### src/rtl/bcd_to_bin_seq_pkg.sv
// Shared types and constants for the BCD-to-binary converter.
// Optional build macro: BCD_DIGIT_CHECK_EN (see bcd_to_bin_seq).
package bcd_pkg;

  typedef enum logic [1:0] {IDLE, SHIFT, DONE} state_t;
  typedef logic [3:0] bcd_digit_t;

  localparam bcd_digit_t BCD_MAX_DIGIT  = 4'd9;
  localparam bcd_digit_t DDABBLE_THRESH = 4'd8;
  localparam bcd_digit_t DDABBLE_ADJ    = 4'd3;

  // ceil(log2(10^ndig)): bits needed for the largest NDIG-digit decimal value
  function automatic int bin_w(input int ndig);
    int p;
    p = 1;
    for (int i = 0; i < ndig; i++) p = p * 10;
    return $clog2(p);
  endfunction

endpackage

### src/rtl/bcd_to_bin_seq_if.sv
// Start/busy/done handshake bundle between a requester and bcd_to_bin_seq.
interface bcd_to_bin_seq_if #(parameter int NDIG = 3);
  import bcd_pkg::*;
  localparam int BIN_W = bin_w(NDIG);

  logic             start;
  logic [4*NDIG-1:0] bcd_in;
  logic             busy;
  logic             done;
  logic [BIN_W-1:0] bin_out;
  logic             err;

  modport master (output start, bcd_in, input busy, done, bin_out, err);
  modport slave  (input start, bcd_in, output busy, done, bin_out, err);
endinterface

### src/rtl/bcd_to_bin_seq_digit_adjust.sv
// Reverse double-dabble digit correction: subtract 3 from a digit >= 8.
module bcd_digit_adjust
  import bcd_pkg::*;
(
  input  bcd_digit_t din,
  output bcd_digit_t dout
);
  assign dout = (din >= DDABBLE_THRESH) ? bcd_digit_t'(din - DDABBLE_ADJ) : din;
endmodule

### src/rtl/bcd_to_bin_seq.sv
// Sequential BCD-to-binary converter (reverse double-dabble, one bit per clock).
// Build macro BCD_DIGIT_CHECK_EN enables invalid-digit detection on err.
module bcd_to_bin_seq
  import bcd_pkg::*;
#(
  parameter int NDIG = 3
) (
  input  logic             clk,
  input  logic             rst_n,
  bcd_to_bin_seq_if.slave  bus
);
  localparam int BIN_W = bin_w(NDIG);
  localparam int HALF  = 4*NDIG;
  localparam int SR_W  = 8*NDIG;
  localparam int CNT_W = $clog2(HALF+1);
  localparam logic [CNT_W-1:0] LAST = CNT_W'(HALF-1);

  state_t           state, state_nx;
  logic [SR_W-1:0]  sr, sr_sh, sr_adj;
  logic [CNT_W-1:0] cnt;
  logic [BIN_W-1:0] bin_q;
  logic             accept, last;

  // upper half: BCD field being drained; lower half: binary field being filled
  assign sr_sh = sr >> 1;
  assign sr_adj[HALF-1:0] = sr_sh[HALF-1:0];

  for (genvar g = 0; g < NDIG; g++) begin : g_adj
    bcd_digit_adjust u_adj (
      .din  (sr_sh [HALF+4*g +: 4]),
      .dout (sr_adj[HALF+4*g +: 4])
    );
  end

  always_ff @(posedge clk or negedge rst_n) begin
    if (!rst_n) state <= IDLE;
    else        state <= state_nx;
  end

  always_comb begin
    state_nx = state;
    accept   = 1'b0;
    last     = 1'b0;
    case (state)
      IDLE:  if (bus.start) begin accept = 1'b1; state_nx = SHIFT; end
      SHIFT: if (cnt == LAST) begin last = 1'b1; state_nx = DONE; end
      DONE:  state_nx = IDLE;
      default: state_nx = IDLE;
    endcase
  end

  assign bus.busy    = (state == SHIFT);
  assign bus.done    = (state == DONE);
  assign bus.bin_out = bin_q;

`ifdef BCD_DIGIT_CHECK_EN
  logic bad_in, bad_q, err_q;

  always_comb begin
    bad_in = 1'b0;
    for (int i = 0; i < NDIG; i++)
      if (bus.bcd_in[4*i +: 4] > BCD_MAX_DIGIT) bad_in = 1'b1;
  end

  always_ff @(posedge clk or negedge rst_n) begin
    if (!rst_n) begin
      bad_q <= 1'b0;
      err_q <= 1'b0;
    end else if (accept) begin
      bad_q <= bad_in;
    end else if (last) begin
      err_q <= bad_q;
    end
  end

  assign bus.err = err_q;
`else
  logic bad_q;
  assign bad_q   = 1'b0;
  assign bus.err = 1'b0;
`endif

  always_ff @(posedge clk or negedge rst_n) begin
    if (!rst_n) begin
      sr    <= '0;
      cnt   <= '0;
      bin_q <= '0;
    end else if (accept) begin
      sr  <= {bus.bcd_in, {HALF{1'b0}}};
      cnt <= '0;
    end else if (state == SHIFT) begin
      sr  <= sr_adj;
      cnt <= cnt + 1'b1;
      // flagged inputs report zero rather than a meaningless conversion
      if (last) bin_q <= bad_q ? '0 : sr_adj[BIN_W-1:0];
    end
  end

endmodule

### src/flat_wrapper.sv
// flat-port wrapper written by rule: the top's interface ports become plain ports
module bcd_to_bin_seq_flat import bcd_pkg::*;
#(
  parameter int NDIG = 3
)
  (clk, rst_n, bus_start, bus_bcd_in, bus_busy, bus_done, bus_bin_out, bus_err);
  bcd_to_bin_seq_if #(.NDIG(NDIG)) bus_i ();
  input  logic clk;
  input  logic rst_n;
  input wire logic [$bits(bus_i.start)-1:0] bus_start;
  input wire logic [$bits(bus_i.bcd_in)-1:0] bus_bcd_in;
  output wire logic [$bits(bus_i.busy)-1:0] bus_busy;
  output wire logic [$bits(bus_i.done)-1:0] bus_done;
  output wire logic [$bits(bus_i.bin_out)-1:0] bus_bin_out;
  output wire logic [$bits(bus_i.err)-1:0] bus_err;
  assign bus_i.start = bus_start;
  assign bus_i.bcd_in = bus_bcd_in;
  assign bus_busy = bus_i.busy;
  assign bus_done = bus_i.done;
  assign bus_bin_out = bus_i.bin_out;
  assign bus_err = bus_i.err;
  bcd_to_bin_seq #(.NDIG(NDIG)) u_core (.clk(clk), .rst_n(rst_n), .bus(bus_i));
endmodule
### config.mk
export PLATFORM = asap7
export DESIGN_NAME = bcd_to_bin_seq_flat
export DESIGN_NICKNAME = d
export VERILOG_FILES = /design/src/rtl/bcd_to_bin_seq_pkg.sv /design/src/rtl/bcd_to_bin_seq_if.sv /design/src/rtl/bcd_to_bin_seq_digit_adjust.sv /design/src/rtl/bcd_to_bin_seq.sv /design/src/flat_wrapper.sv
export SDC_FILE = /design/constraint.sdc
export NUM_CORES = 1
export LEC_CHECK = 0
export BUFFER_PORTS_ARGS = -buffer_cell BUFx2_ASAP7_75t_R
export CORE_MARGIN = 0.5
export CORE_UTILIZATION = 52
export CORNER = BC
export DETAILED_ROUTE_END_ITERATION = 8
export HOLD_SLACK_MARGIN = 3.0
export PLACE_DENSITY = 0.74
export SLEW_MARGIN = 5
export SYNTH_ARGS = -nofsm -noshare
export SYNTH_HDL_FRONTEND = slang
export SYNTH_HIERARCHICAL = 1
export SYNTH_MINIMUM_KEEP_SIZE = 0
export SYNTH_SLANG_ARGS = --single-unit
export TNS_END_PERCENT = 30
### constraint.sdc
# times in ps, capacitances in fF
create_clock -name clk -period 180 [get_ports clk]
set_input_delay 9 -clock clk [delete_from_list [all_inputs] [get_ports clk]]
set_output_delay 9 -clock clk [all_outputs]
set_load 5 [all_outputs]
Word-level counts from Yosys, hierarchy flattened
Index checks and enable logic that the tools add are counted.
{"block": "totals", "word_cells": 35, "reg_bits": 40}
{"block": "op_classes", "reduce_logical": 4, "addsub": 4, "n_eq_ne": 5, "n_bitwise": 1, "mux": 14, "n_lt_le_gt_ge": 3}
{"op": "$mux W24", "n": 2}
{"op": "$mux W4", "n": 5}
{"op": "$ge A4 B4 Y1 const B", "n": 2}
{"op": "$sub A4 B2 Y4 const B", "n": 2}
{"op": "$add A4 B1 Y4 const B", "n": 1}
{"op": "$eq A4 B4 Y1 const B", "n": 1}
{"op": "$ge A3 B4 Y1 const B", "n": 1}
{"op": "$mux W1", "n": 4}
{"op": "$mux W2", "n": 2}
{"op": "$pmux W2 S2", "n": 1}
{"op": "$sub A3 B2 Y4 const B", "n": 1}
{"op": "$reduce_and A3 Y1", "n": 1}
{"op": "$eq A2 B1 Y1 const B", "n": 1}
{"op": "$eq A2 B2 Y1 const B", "n": 1}
{"op": "$logic_not A2 Y1", "n": 1}
{"op": "$ne A2 B1 Y1 const B", "n": 1}
{"op": "$ne A2 B2 Y1 const B", "n": 1}
{"op": "$reduce_and A2 Y1", "n": 1}
{"op": "$reduce_bool A2 Y1", "n": 1}
{"op": "$not A1 Y1", "n": 1}

Logic depth before layout (Yosys ltp)
Gate-level depths: netlist of the first run.
{"block": "depth", "depth_word": 4, "depth_mapped": 6, "depth_no_buf": 6}

Modules after synthesis
The synthesis of the first run kept the hierarchy.
{"mod": "bcd_to_bin_seq", "area_each_um2": 26.725, "n_inst": 1, "cells_per_inst": 158, "seq_area_each_um2": 14.784}
{"mod": "bcd_digit_adjust", "area_each_um2": 0.919, "n_inst": 3, "cells_per_inst": 8, "seq_area_each_um2": 0.000}

Worst setup path before layout of the first run
Ideal clock, no wire load.
{"block": "synth_timing", "path_type": "register to register", "from": "reg u_core.cnt[0]", "to": "reg u_core.bin_q[1], in the netlist u_core/bus.bin_out[1]", "arrival_time_ps": 134.0, "required_time_ps": 165.3, "path_buffers": 1, "slack_ps": 31.3, "path_stages_with_launch": 6, "path_cell_list": "DFFASRHQNx1 -> NOR2x1 -> AND5x2 -> BUFx6f -> NAND2x1 -> OA21x2"}
{"block": "synth_via", "elab_chain_cells": 4}
{"element": "from (decl)", "line_no": "bcd_to_bin_seq.sv:20", "source": "logic [CNT_W-1:0] cnt;"}
{"element": "from (signal assigned)", "line_no": "bcd_to_bin_seq.sv:93", "source": "cnt <= cnt + 1'b1;"}
{"element": "$eq A4 B4 Y1", "line_no": "bcd_to_bin_seq.sv:46", "source": "SHIFT: if (cnt == LAST) begin last = 1'b1; state_nx = DONE; end"}
{"element": "$mux W1", "line_no": "bcd_to_bin_seq.sv:46"}
{"element": "$mux W1", "line_no": "bcd_to_bin_seq.sv:44", "source": "case (state)"}
{"element": "$reduce_and A3 Y1 (no line)"}
{"element": "to (signal assigned)", "line_no": "bcd_to_bin_seq.sv:95", "source": "if (last) bin_q <= bad_q ? '0 : sr_adj[BIN_W-1:0];"}
{"element": "to (decl)", "line_no": "bcd_to_bin_seq.sv:21", "source": "logic [BIN_W-1:0] bin_q;"}
Every way passes these cells.
A chain may end at the register's enable or synchronous reset.

Final worst setup path of the first run
{"block": "layout_timing", "from": "reg u_core.state[0]", "to": "reg u_core.sr[12]"}
{"block": "layout_via", "elab_chain_cells": 3, "word_cells_on_any_way": 5, "cone_classes": "eq/ne: 1; mux: 2; reduce/logical: 2"}
{"element": "from (decl)", "line_no": "bcd_to_bin_seq.sv:18", "source": "state_t state, state_nx;"}
{"element": "from (signal assigned)", "line_no": "bcd_to_bin_seq.sv:37", "source": "else state <= state_nx;"}
{"element": "$logic_not A2 Y1", "line_no": "bcd_to_bin_seq.sv:44"}
{"element": "$mux W1", "line_no": "bcd_to_bin_seq.sv:44"}
{"element": "$mux W24 / $reduce_bool A2 Y1 (equally long branches)"}
{"element": "to (signal assigned)", "line_no": "bcd_to_bin_seq.sv:89", "source": "sr <= {bus.bcd_in, {HALF{1'b0}}};"}
{"element": "to (signal assigned)", "line_no": "bcd_to_bin_seq.sv:92", "source": "sr <= sr_adj;"}
{"element": "to (decl)", "line_no": "bcd_to_bin_seq.sv:19", "source": "logic [SR_W-1:0] sr, sr_sh, sr_adj;"}
Several ways; a longest one is shown, not always the timed one.

==> key figures, run 1 <==
Clock network
  – Skew-Pair Late Insertion Delay: roughly 42 ps
  – Clock Pin Slew Worst Setup and Hold Paths: around 31 ps
  – Num CTS Buffers: 5
  – Clock Path Buffers: 2
  – Clock sinks: 39
  – Root buffer cell: BUFx2
  – H-tree depth: 2
  – CTS tree: done

Power and ir drop
  – Max VDD drop: approximately 10 mV
  – Total power: between 2 and 2.5 mW
  – Cell area power density: approximately 55,000 mW/mm^2
  – Leak: about 17 nW

STA
  – Finish-stage setup viols: 0
  – Slew @ Worst Pin: 133 ps
  – Slew HR: 0.584
  – Hold slack: roughly 3.3 ps
  – Fin crit share: 0.975
  – Worst Slack Setup Final: 4.54 ps
  – RSZ-0062 raised after global routing: no
  – Clk_skew: between 4 and 5 ps
  – Max Clk Rate: between 5000 and 6000 MHz
  – Final Max Slew Viols: 0
  – Fin crit period: 175 ps
  – Endpoints failing hold: 0

Finish
  – FILL cells: about 300
  – Footprint of the multi-input gates: ~12 um^2
  – Most common cell after layout, fill and taps aside: BUFx2
  – Ant diodes: 0
  – Area added between synthesis and finish: 27.0%
  – Share of cells above drive strength 1: 0.368
  – Most frequent cells in the layout: BUFx2, DFFASRHQNx1, TIEHIx1, INVx1, OAI22x1
  – Final net count: roughly 300
  – FF+latch area: between 10 and 15 um^2

Routing
  – Final WL: around 450 um
  – Routed wl M4: 38 um
  – M2 WL: approximately 170 um
  – Iter 0 DRT Violations: 33
  – Drt pass-1 iters: 2
  – Vias per std cell: approximately 5.9
  – Avg WL per Cell: ~1.3 um
  – Vias post-DR: slightly above 2,000
  – Antenna viol nets, final: 0
  – Top Metal Used: M5
  – DRC Markers: 0
  – WL M3: about 230 um

Place
  – Dpl hpwl: approximately 310 um
  – Routability cong.: ~0.54
  – PortBufs: 26
  – Dpl ws: roughly 9.4 ps

Critical path
  – RR Startpoint: u_core/state[0]
  – Most frequent CP cell: BUFx3
  – CP max stage cell: DFFASRHQNx1
  – WP data arrival: roughly 200 ps
  – Flop2flop setup slack: ~4.5 ps
  – Max FO, Critical Path: 12
  – Crit Path Category: reg -> reg
  – Critical Path Source Type: flip-flop
  – Reg2reg end: u_core/sr[12]
  – Crit-path cells: BUFx6f, BUFx3, NAND2x1, BUFx3, OAI22x1, AOI22x1, BUFx2
  – Crit path capture type: flip-flop
  – Slowest cell delay on critical path: 51 ps
  – Crit-path leading delay family: buffers and inverters
  – Critical path required time: about 210 ps
  – Bufs and invs on worst path: 4
  – R2R depth: 7

Global route
  – Vias in the first global route: 1,837
  – Tot GR Track Use: 0.0870
  – Largest net degree at the start of global routing: 40
  – Total gr overflow: 0
  – First-pass GRT wire length: around 770 um

Hold path
  – Hold path cells: 5
  – Hold_sp: bus_bcd_in[8]
  – Min-delay worst type: in -> reg
  – WHS Endpoint: u_core/sr[20]

Logic synthesis
  – Synth Warn #: 36
  – Netlist cell types: 30
  – Mapped Cells: 182
  – Mapped cell area: slightly below 30 um^2
  – Syn_area_per_cell: ~0.16 um^2
  – Register area share after synthesis: 0.501
  – #FFs+latches synth: 39

Floorplan
  – Core Area: around 54 um^2
  – Starting Density: 0.543
  – Io pins: 28
  – Row count: 27
  – DIE HEIGHT: between 8 and 9 um
  – Die outline area: 72.7 um^2
  – Chip Width: about 8.5 um

Run
  – Total of max-cap violations: 0

Run status
  – Status: finished clean
## routing by layer
metal,vias up,global-route usage
M2,1101,0.211
M1,760,-
M7,-,0
M3,124,0.161
M4,30,0.0267
M5,0,0.0322
M6,0,0
## cell type report
class / instances / share of cell area
Sequential cell: 39 / 0.395
Multi-Input combinational cell: 97 / 0.315
Timing Repair Buffer: 65 / 0.133
Tie cell: 44 / 0.0514
Tap cell: 54 / 0.0421
Inverter: 32 / 0.0409
Clock inverter: 3 / 0.0129
Clock buffer: 5 / 0.00974
## synthesized netlist by cell type
cell type | instances | area share
XNOR2x2 | 3 | 0.016
INVx3 | 1 | 0.0025
BUFx12f | 1 | 0.0089
OR3x1 | 1 | 0.0030
OAI21x1 | 1 | 0.0040
INVx5 | 1 | 0.0035
BUFx3 | 4 | 0.012
AOI22x1 | 12 | 0.059
AND3x1 | 4 | 0.012
AND4x1 | 1 | 0.0035
BUFx6f | 3 | 0.015
XNOR2x1 | 3 | 0.018
INVx1 | 27 | 0.040
OA21x2 | 11 | 0.038
OR4x1 | 1 | 0.0035
AND2x2 | 4 | 0.012
BUFx2 | 4 | 0.0099
TIELOx1 | 1 | 0.0015
INVx2 | 3 | 0.0059
NAND2x1 | 15 | 0.045
NOR2x1 | 2 | 0.0059
AO21x1 | 7 | 0.021
AND5x2 | 1 | 0.0099
AO21x2 | 3 | 0.010
AO22x1 | 1 | 0.0045
OR2x2 | 1 | 0.0030
TIEHIx1 | 1 | 0.0015
OAI22x1 | 23 | 0.11
DFFASRHQNx1 | 39 | 0.50
XOR2x2 | 3 | 0.016
## kinds of logic (layout without fill, tap and decap cells)
kind of cell	after synthesis	in the layout	share of synthesized area
compound gates	58	58	0.251
xor+xnor	9	9	0.0504
buf+inv	44	105	0.0974
flops	39	39	0.501
other cells	2	44	0.00297
simple gates	30	30	0.0969
## worst max path at each step
stage                          from                     to  slack (ps)  depth (start not counted)
floorplan             u_core/cnt[0]  u_core/bus.bin_out[1]          31                          5
global placement    u_core/state[0]  u_core/bus.bin_out[6]          11                          3
detailed placement  u_core/state[0]  u_core/bus.bin_out[6]           9                          3
CTS                 u_core/state[0]               bus_done          -4                          3
global route        u_core/state[1]               bus_busy           1                          3
finish              u_core/state[0]          u_core/sr[12]           5                          7
## worst reg2reg max path, stage delays in order (launching register included)
cell and delay [ps]:
DFFASRHQNx1 51, BUFx6f 19, BUFx3 14, NAND2x1 10, BUFx3 27, OAI22x1 14, AOI22x1 12, BUFx2 15
## flip-flops by register name, summed over array words and instances, names as in the netlist
register            cells
u_core/bus.bin_out     10
u_core/sr              23
u_core/cnt              4
u_core/state            2
## stage by stage
step,util,TNS [ps],area [um^2],cells
after global routing,0.689,0,37.4,339
after floorplan,-,0,31.3,224
after global placement,0.629,0,34.1,300
after detailed placement,0.629,0,34.1,300
final,0.689,0,37.4,339
after CTS,0.685,-4.09,37.2,337
## what timing repair did
action / 4_1_cts / 5_1_grt
hold endpoints to repair: 51 / 1
resized for setup: 2 / 1
setup buffers: 1 / 1
pin swaps: 0 / 1
hold buffers: 28 / 1
setup endpoints to repair: 2 / 2
## where the power goes
| group | leakage, nW | internal [mW] | switching, mW |
|---|---|---|---|
| clock network | 0.426 | 0.0507 | 0.126 |
| logic | 11.9 | 0.556 | 0.596 |
| registers | 4.55 | 0.575 | 0.139 |
No activity file was read; power rests on OpenSTA's default activity.
==> run 2, diff against run 1 <==
--- a/config.mk
+++ b/config.mk
@@ -11,6 +11,7 @@
 export CORNER = BC
 export DETAILED_ROUTE_END_ITERATION = 8
 export HOLD_SLACK_MARGIN = 3.0
+export MAX_ROUTING_LAYER = M5
 export PLACE_DENSITY = 0.74
 export SLEW_MARGIN = 5
 export SYNTH_ARGS = -nofsm -noshare
==> run 2 against run 1 <==
  * Sequential power is 0.6% higher
  * Cell area hardly changed
  * Worst setup slack improved by 3.9 ps
  * Largest power group unchanged
  * Highest routed layer unchanged
  * Final cell count rose by 0.29%
  * Routed wire length up 3.7%
  * Register-to-register slack better by 4 ps
  * Count of clock-buffer cells in the layout rose by 1
  * First-iteration DRC count shrank 24%
  * Die area unchanged
==> key figures, run 2 (synthesis gave the netlist of run 1 again) <==
STA
  – Fin crit period: 172 ps (-3.95 ps)
  – Fin crit share: 0.953 (-0.0219)
  – RSZ-0062 raised after global routing: no
  – Endpoints failing hold: 0 (unchanged)
  – Finish-stage setup viols: 0 (unchanged)
  – Slew @ Worst Pin: 89.6 ps (-43.5 ps)
  – Max Clk Rate: 5830 MHz (+2.3%)
  – Final Max Slew Viols: 0 (unchanged)
  – Clk_skew: 4.26 ps (-0.172 ps)
  – Slew HR: 0.720 (+0.136)
  – Sum Neg Setup Slack: 0 ps (unchanged)

Floorplan
  – Die outline area: 72.7 um^2 (unchanged)
  – Row count: 27 (unchanged)
  – DIE HEIGHT: 8.53 um (unchanged)
  – Starting Density: 0.543 (unchanged)
  – Chip Width: 8.53 um (unchanged)
  – Core Area: 54.3 um^2 (unchanged)
  – Io pins: 28 (unchanged)

Global route
  – Total gr overflow: 0 (unchanged)
  – Tot GR Track Use: 0.119 (+0.0316)
  – Largest net degree at the start of global routing: 29 (-28%)
  – First-pass GRT wire length: 803 um (+4.7%)
  – Vias in the first global route: 1,830 (-0.38%)

Clock network
  – Num CTS Buffers: 5 (unchanged)
  – H-tree depth: 2 (unchanged)
  – Skew-Pair Late Insertion Delay: 40 ps (-2 ps)
  – Clock Pin Slew Worst Setup and Hold Paths: 27 ps (-4 ps)
  – Root buffer cell: BUFx2
  – Clock sinks: 39 (unchanged)
  – CTS tree: done
  – Clock Path Buffers: 2 (unchanged)

Power and ir drop
  – Max VDD drop: 11.4 mV (+10%)
  – Leak: 17.2 nW (+1.9%)
  – Total power: 2.04 mW (about the same)
  – Cell area power density: 54,500 mW/mm^2 (-0.12%)

Critical path
  – WP data arrival: 199 ps (-4 ps)
  – Crit-path cells: INVx5, AND5x2, OA21x2
  – Slowest cell delay on critical path: 63 ps (+12 ps)
  – CP max stage cell: DFFASRHQNx1
  – Crit path from: u_core/state[0]
  – Flop2flop setup slack: 8 ps (+4 ps)
  – R2R depth: 3 (-4)
  – Crit Path Category: reg -> reg
  – Bufs and invs on worst path: 1 (-3)
  – Max FO, Critical Path: 21 (+9)
  – Critical Path Source Type: flip-flop
  – Crit path capture type: flip-flop
  – Critical path required time: 208 ps (about the same)
  – RR Startpoint: u_core/state[0]
  – Reg2reg end: u_core/bus.bin_out[5]
  – Crit-path leading delay family: flip-flops

Finish
  – Share of cells above drive strength 1: 0.371 (+0.00221)
  – Ant diodes: 0 (unchanged)
  – Most frequent cells in the layout: BUFx2, DFFASRHQNx1, TIEHIx1, INVx1, OAI22x1
  – Area added between synthesis and finish: 27.1% (about the same)
  – Post-route cell area: 37.5 um^2 (about the same)
  – Most common cell after layout, fill and taps aside: BUFx2
  – Finished Core Util: 0.689 (about the same)
  – Non-filler cells, final: 340 (+0.29%)
  – Max reg flops: 23 (unchanged)
  – Largest Register: u_core/sr
  – Final net count: 300 (+0.33%)
  – FILL cells: 306 (+3.4%)

Routing
  – DRC Markers: 0 (unchanged)
  – Final WL: 471 um (+3.7%)
  – Antenna viol nets, final: 0 (unchanged)
  – Drt pass-1 iters: 4 (+2)
  – Iter 0 DRT Violations: 25 (-24%)
  – Vias post-DR: 1,995 (-0.99%)
  – Vias per std cell: 5.87 (-1.3%)
  – Avg WL per Cell: 1.39 um (+3.4%)

Hold path
  – Hold_sp: bus_start
  – Min-delay worst type: in -> reg
  – WHS Endpoint: u_core/sr[12]
  – Hold path cells: 4 (-1)

Place
  – Routability cong.: 0.541 (-0.55%)
  – Placed instance count: 301 (+0.33%)
  – Placed Instance Area: 34.3 um^2 (+0.43%)
  – PortBufs: 26 (unchanged)
  – Dpl hpwl: 316 um (+3.1%)

Run status
  – Status: finished clean

Run
  – Total of max-cap violations: 0 (unchanged)
run 2: worst max path at each step:
stage                                  to  slack [ps]  cells past startpoint
floorplan           u_core/bus.bin_out[1]          31                      5
global placement    u_core/bus.bin_out[6]          11                      3
detailed placement  u_core/bus.bin_out[5]          10                      3
CTS                 u_core/bus.bin_out[3]           4                      3
global route                     bus_busy           2                      4
finish              u_core/bus.bin_out[5]           8                      3
run 2: repair_timing:
item | 4_1_cts | 5_1_grt
hold buffers | 30 | 0
gates resized for setup | 1 | 0
endpoints found under the hold margin | 51 | 0
setup buffers | 0 | 1
pin swaps | 0 | 1
endpoints found under the setup margin | 1 | 10
run 2: layer usage:
metal | up-vias | share of wire | track usage | wire length [um]
M6 | 0 | 0 | - | 0
M1 | 763 | - | - | -
M3 | 101 | 0.50 | 0.175 | 237
M7 | - | 0 | - | 0
M2 | 1107 | 0.38 | 0.222 | 178
M4 | 24 | 0.081 | 0.0231 | 38
M5 | 0 | 0.034 | 0.0297 | 16
run 2: worst reg2reg max path, stage delays in order, from the launching register on:
cell         delay [ps]
DFFASRHQNx1          63
INVx5                16
AND5x2               53
OA21x2               29
run 2: layout make-up:
cell class                 instances  area (um^2)  share of cell area
clock inverter                     2        0.175             0.00467
multi-input combinational         97         11.8               0.315
tie                               44         1.92              0.0514
inverter                          32         1.53              0.0409
sequential                        39         14.8               0.395
timing repair buffer              66         5.07               0.135
clock buffer                       6        0.598              0.0160
tap                               54         1.57              0.0420
run 2: stage by stage:
step / hold WS, ps / setup slack [ps]
floorplan: -7.90 / 31.3
global placement: 27.8 / 11.4
detailed placement: 28.3 / 10.3
CTS: 5.25 / 4.26
global route: 4.66 / 2.28
finish: 6.33 / 8.49
run 2: report_power, final:
part	switching [mW]	total (mW)	internal, mW
Sequential	0.143	0.718	0.574
Combinational	0.591	1.13	0.535
Clock	0.114	0.198	0.0832
Total	0.848	2.04	1.19
==> run 3, diff against run 2 <==
--- a/config.mk
+++ b/config.mk
@@ -6,6 +6,7 @@
 export NUM_CORES = 1
 export LEC_CHECK = 0
 export BUFFER_PORTS_ARGS = -buffer_cell BUFx2_ASAP7_75t_R
+export CORE_ASPECT_RATIO = 0.7
 export CORE_MARGIN = 0.5
 export CORE_UTILIZATION = 52
 export CORNER = BC
==> run 3 against run 2 <==
  * Total power shrank 2.4%
  * Sequential share of layout area grew 0.78 points
  * Cell area shrank 1.9%
  * First-iteration DRC count grew 4.0%
  * Clock skew grew 0.11 ps
  * Routed wire length shrank 1.3%
  * Fmax shrank 0.97%
  * Critical path type unchanged
  * Count of clock-buffer cells in the layout is the same
  * Final cell count shrank 3.5%
  * Critical endpoint is now u_core/bus.bin_out[3]
  * Via count shrank 1.1%
  * Die area grew 0.33%
  * Flip-flop and latch count is the same
==> key figures, run 3 (synthesis gave the netlist of run 1 again) <==
Run status
  – Status: finished clean

STA
  – Max Clk Rate: 5770 MHz (-0.97%)
  – Endpoints failing hold: 0 (unchanged)
  – Fin crit period: 173 ps (+1.68 ps)
  – Worst Slack Setup Final: 6.81 ps (-1.68 ps)
  – RSZ-0062 raised after global routing: no
  – Slew @ Worst Pin: 117 ps (+27.7 ps)
  – Fin crit share: 0.962 (+0.00934)
  – Finish-stage setup viols: 0 (unchanged)
  – Clk_skew: 4.37 ps (+0.108 ps)
  – Hold slack: 6.76 ps (+0.423 ps)
  – Final Max Slew Viols: 0 (unchanged)
  – Sum Neg Setup Slack: 0 ps (unchanged)
  – Slew HR: 0.633 (-0.0867)

Routing
  – DRC Markers: 0 (unchanged)
  – Drt pass-1 iters: 3 (-1)
  – Antenna viol nets, final: 0 (unchanged)
  – WL M3: 225 um (-5.1%)
  – Routed wl M4: 49 um (+29%)
  – Vias post-DR: 1,973 (-1.1%)
  – M2 WL: 178 um (unchanged)
  – Vias per std cell: 6.02 (+2.5%)
  – Avg WL per Cell: 1.42 um (+2.3%)
  – Final WL: 465 um (-1.3%)
  – Iter 0 DRT Violations: 26 (+4.0%)

Clock network
  – Skew-Pair Late Insertion Delay: 39 ps (about the same)
  – Num CTS Buffers: 5 (unchanged)
  – Clock sinks: 39 (unchanged)
  – CTS tree: done
  – Clock Pin Slew Worst Setup and Hold Paths: 27 ps (about the same)
  – Clock Path Buffers: 2 (unchanged)
  – H-tree depth: 2 (unchanged)
  – Root buffer cell: BUFx2

Finish
  – FILL cells: 298 (-2.6%)
  – Most common cell after layout, fill and taps aside: BUFx2
  – Post-route cell area: 36.7 um^2 (-1.9%)
  – Footprint of the multi-input gates: 11.8 um^2 (unchanged)
  – Final net count: 296 (-1.3%)
  – Ant diodes: 0 (unchanged)
  – Finished Core Util: 0.664 (-0.0257)
  – Area added between synthesis and finish: 24.6%
  – Largest Register: u_core/sr
  – Share of cells above drive strength 1: 0.362 (-0.00893)
  – Non-filler cells, final: 328 (-3.5%)
  – Most frequent cells in the layout: BUFx2, DFFASRHQNx1, TIEHIx1, INVx1, OAI22x1
  – FF+latch area: 14.8 um^2 (unchanged)
  – Max reg flops: 23 (unchanged)

Floorplan
  – Row count: 23 (-15%)
  – Chip Width: 10.0 um (+17%)
  – Core Area: 55.3 um^2 (+1.9%)
  – Io pins: 28 (unchanged)
  – DIE HEIGHT: 7.30 um (-14%)
  – Die outline area: 73.0 um^2 (+0.33%)
  – Starting Density: 0.533 (-0.00987)

Global route
  – Total gr overflow: 0 (unchanged)
  – Tot GR Track Use: 0.112 (-0.00673)
  – First-pass GRT wire length: 775 um (-3.5%)
  – Largest net degree at the start of global routing: 35 (+21%)
  – Vias in the first global route: 1,741 (-4.9%)

Power and ir drop
  – Leak: 16.7 nW (-2.5%)
  – Total power: 1.99 mW (-2.4%)
  – Max VDD drop: 21.1 mV (+85%)
  – Cell area power density: 54,300 mW/mm^2 (-0.45%)

Place
  – Placed Instance Area: 33.9 um^2 (-1.0%)
  – Dpl hpwl: 309 um (-2.1%)
  – Routability cong.: 0.547 (+0.98%)
  – Placed instance count: 291 (-3.3%)
  – PortBufs: 26 (unchanged)
  – Dpl ws: 14.7 ps (+4.38 ps)

Critical path
  – Critical path required time: 207 ps (about the same)
  – Crit Path Category: reg -> reg
  – Crit path capture type: flip-flop
  – Crit path from: u_core/state[0]
  – WP data arrival: 200 ps (about the same)
  – Max FO, Critical Path: 21 (unchanged)
  – RR Startpoint: u_core/state[0]
  – Critical Path Source Type: flip-flop

Run
  – Total of max-cap violations: 0 (unchanged)

Hold path
  – Hold_sp: bus_bcd_in[6]
  – Min-delay worst type: in -> reg
==> run 3: what timing repair did <==
action	CTS	global route
setup endpoints to repair	1	1
setup buffers	0	2
hold buffers	27	0
hold endpoints to repair	51	0
resized for setup	1	0
==> run 3: path summary, 6_finish.rpt <==
check,end,slack [ps],cells past startpoint
max,u_core/bus.bin_out[3],7,3
min,u_core/sr[18],7,5
max reg2reg,u_core/bus.bin_out[3],7,3
min reg2reg,u_core/sr[10],37,1
max in group asynchronous,u_core/cnt[2],116,4
min in group asynchronous,u_core/bus.bin_out[0],8,3
==> run 3: report_power, final <==
part | internal (mW) | switching (mW)
combinational | 0.528 | 0.586
clock | 0.0510 | 0.111
sequential | 0.574 | 0.142
==> run 3: layout make-up <==
type | instances | share of cell area
Clock buffer | 6 | 0.0119
Clock inverter | 2 | 0.00397
Inverter | 32 | 0.0417
Multi-Input combinational cell | 97 | 0.321
Sequential cell | 39 | 0.403
Tap cell | 46 | 0.0365
Tie cell | 44 | 0.0524
Timing Repair Buffer | 62 | 0.130
==> run 3: layer usage <==
layer,GRT usage,up-vias,share of wire
M5,0.0218,0,0.026
M3,0.163,125,0.48
M6,-,0,0
M7,-,-,0
M4,0.0271,23,0.11
M2,0.212,1071,0.38
M1,-,754,-
==> run 3: worst max-delay path: stages (launching register included) <==
cell and delay (ps):
DFFASRHQNx1 58, INVx5 14, AND5x2 55, OA21x2 26
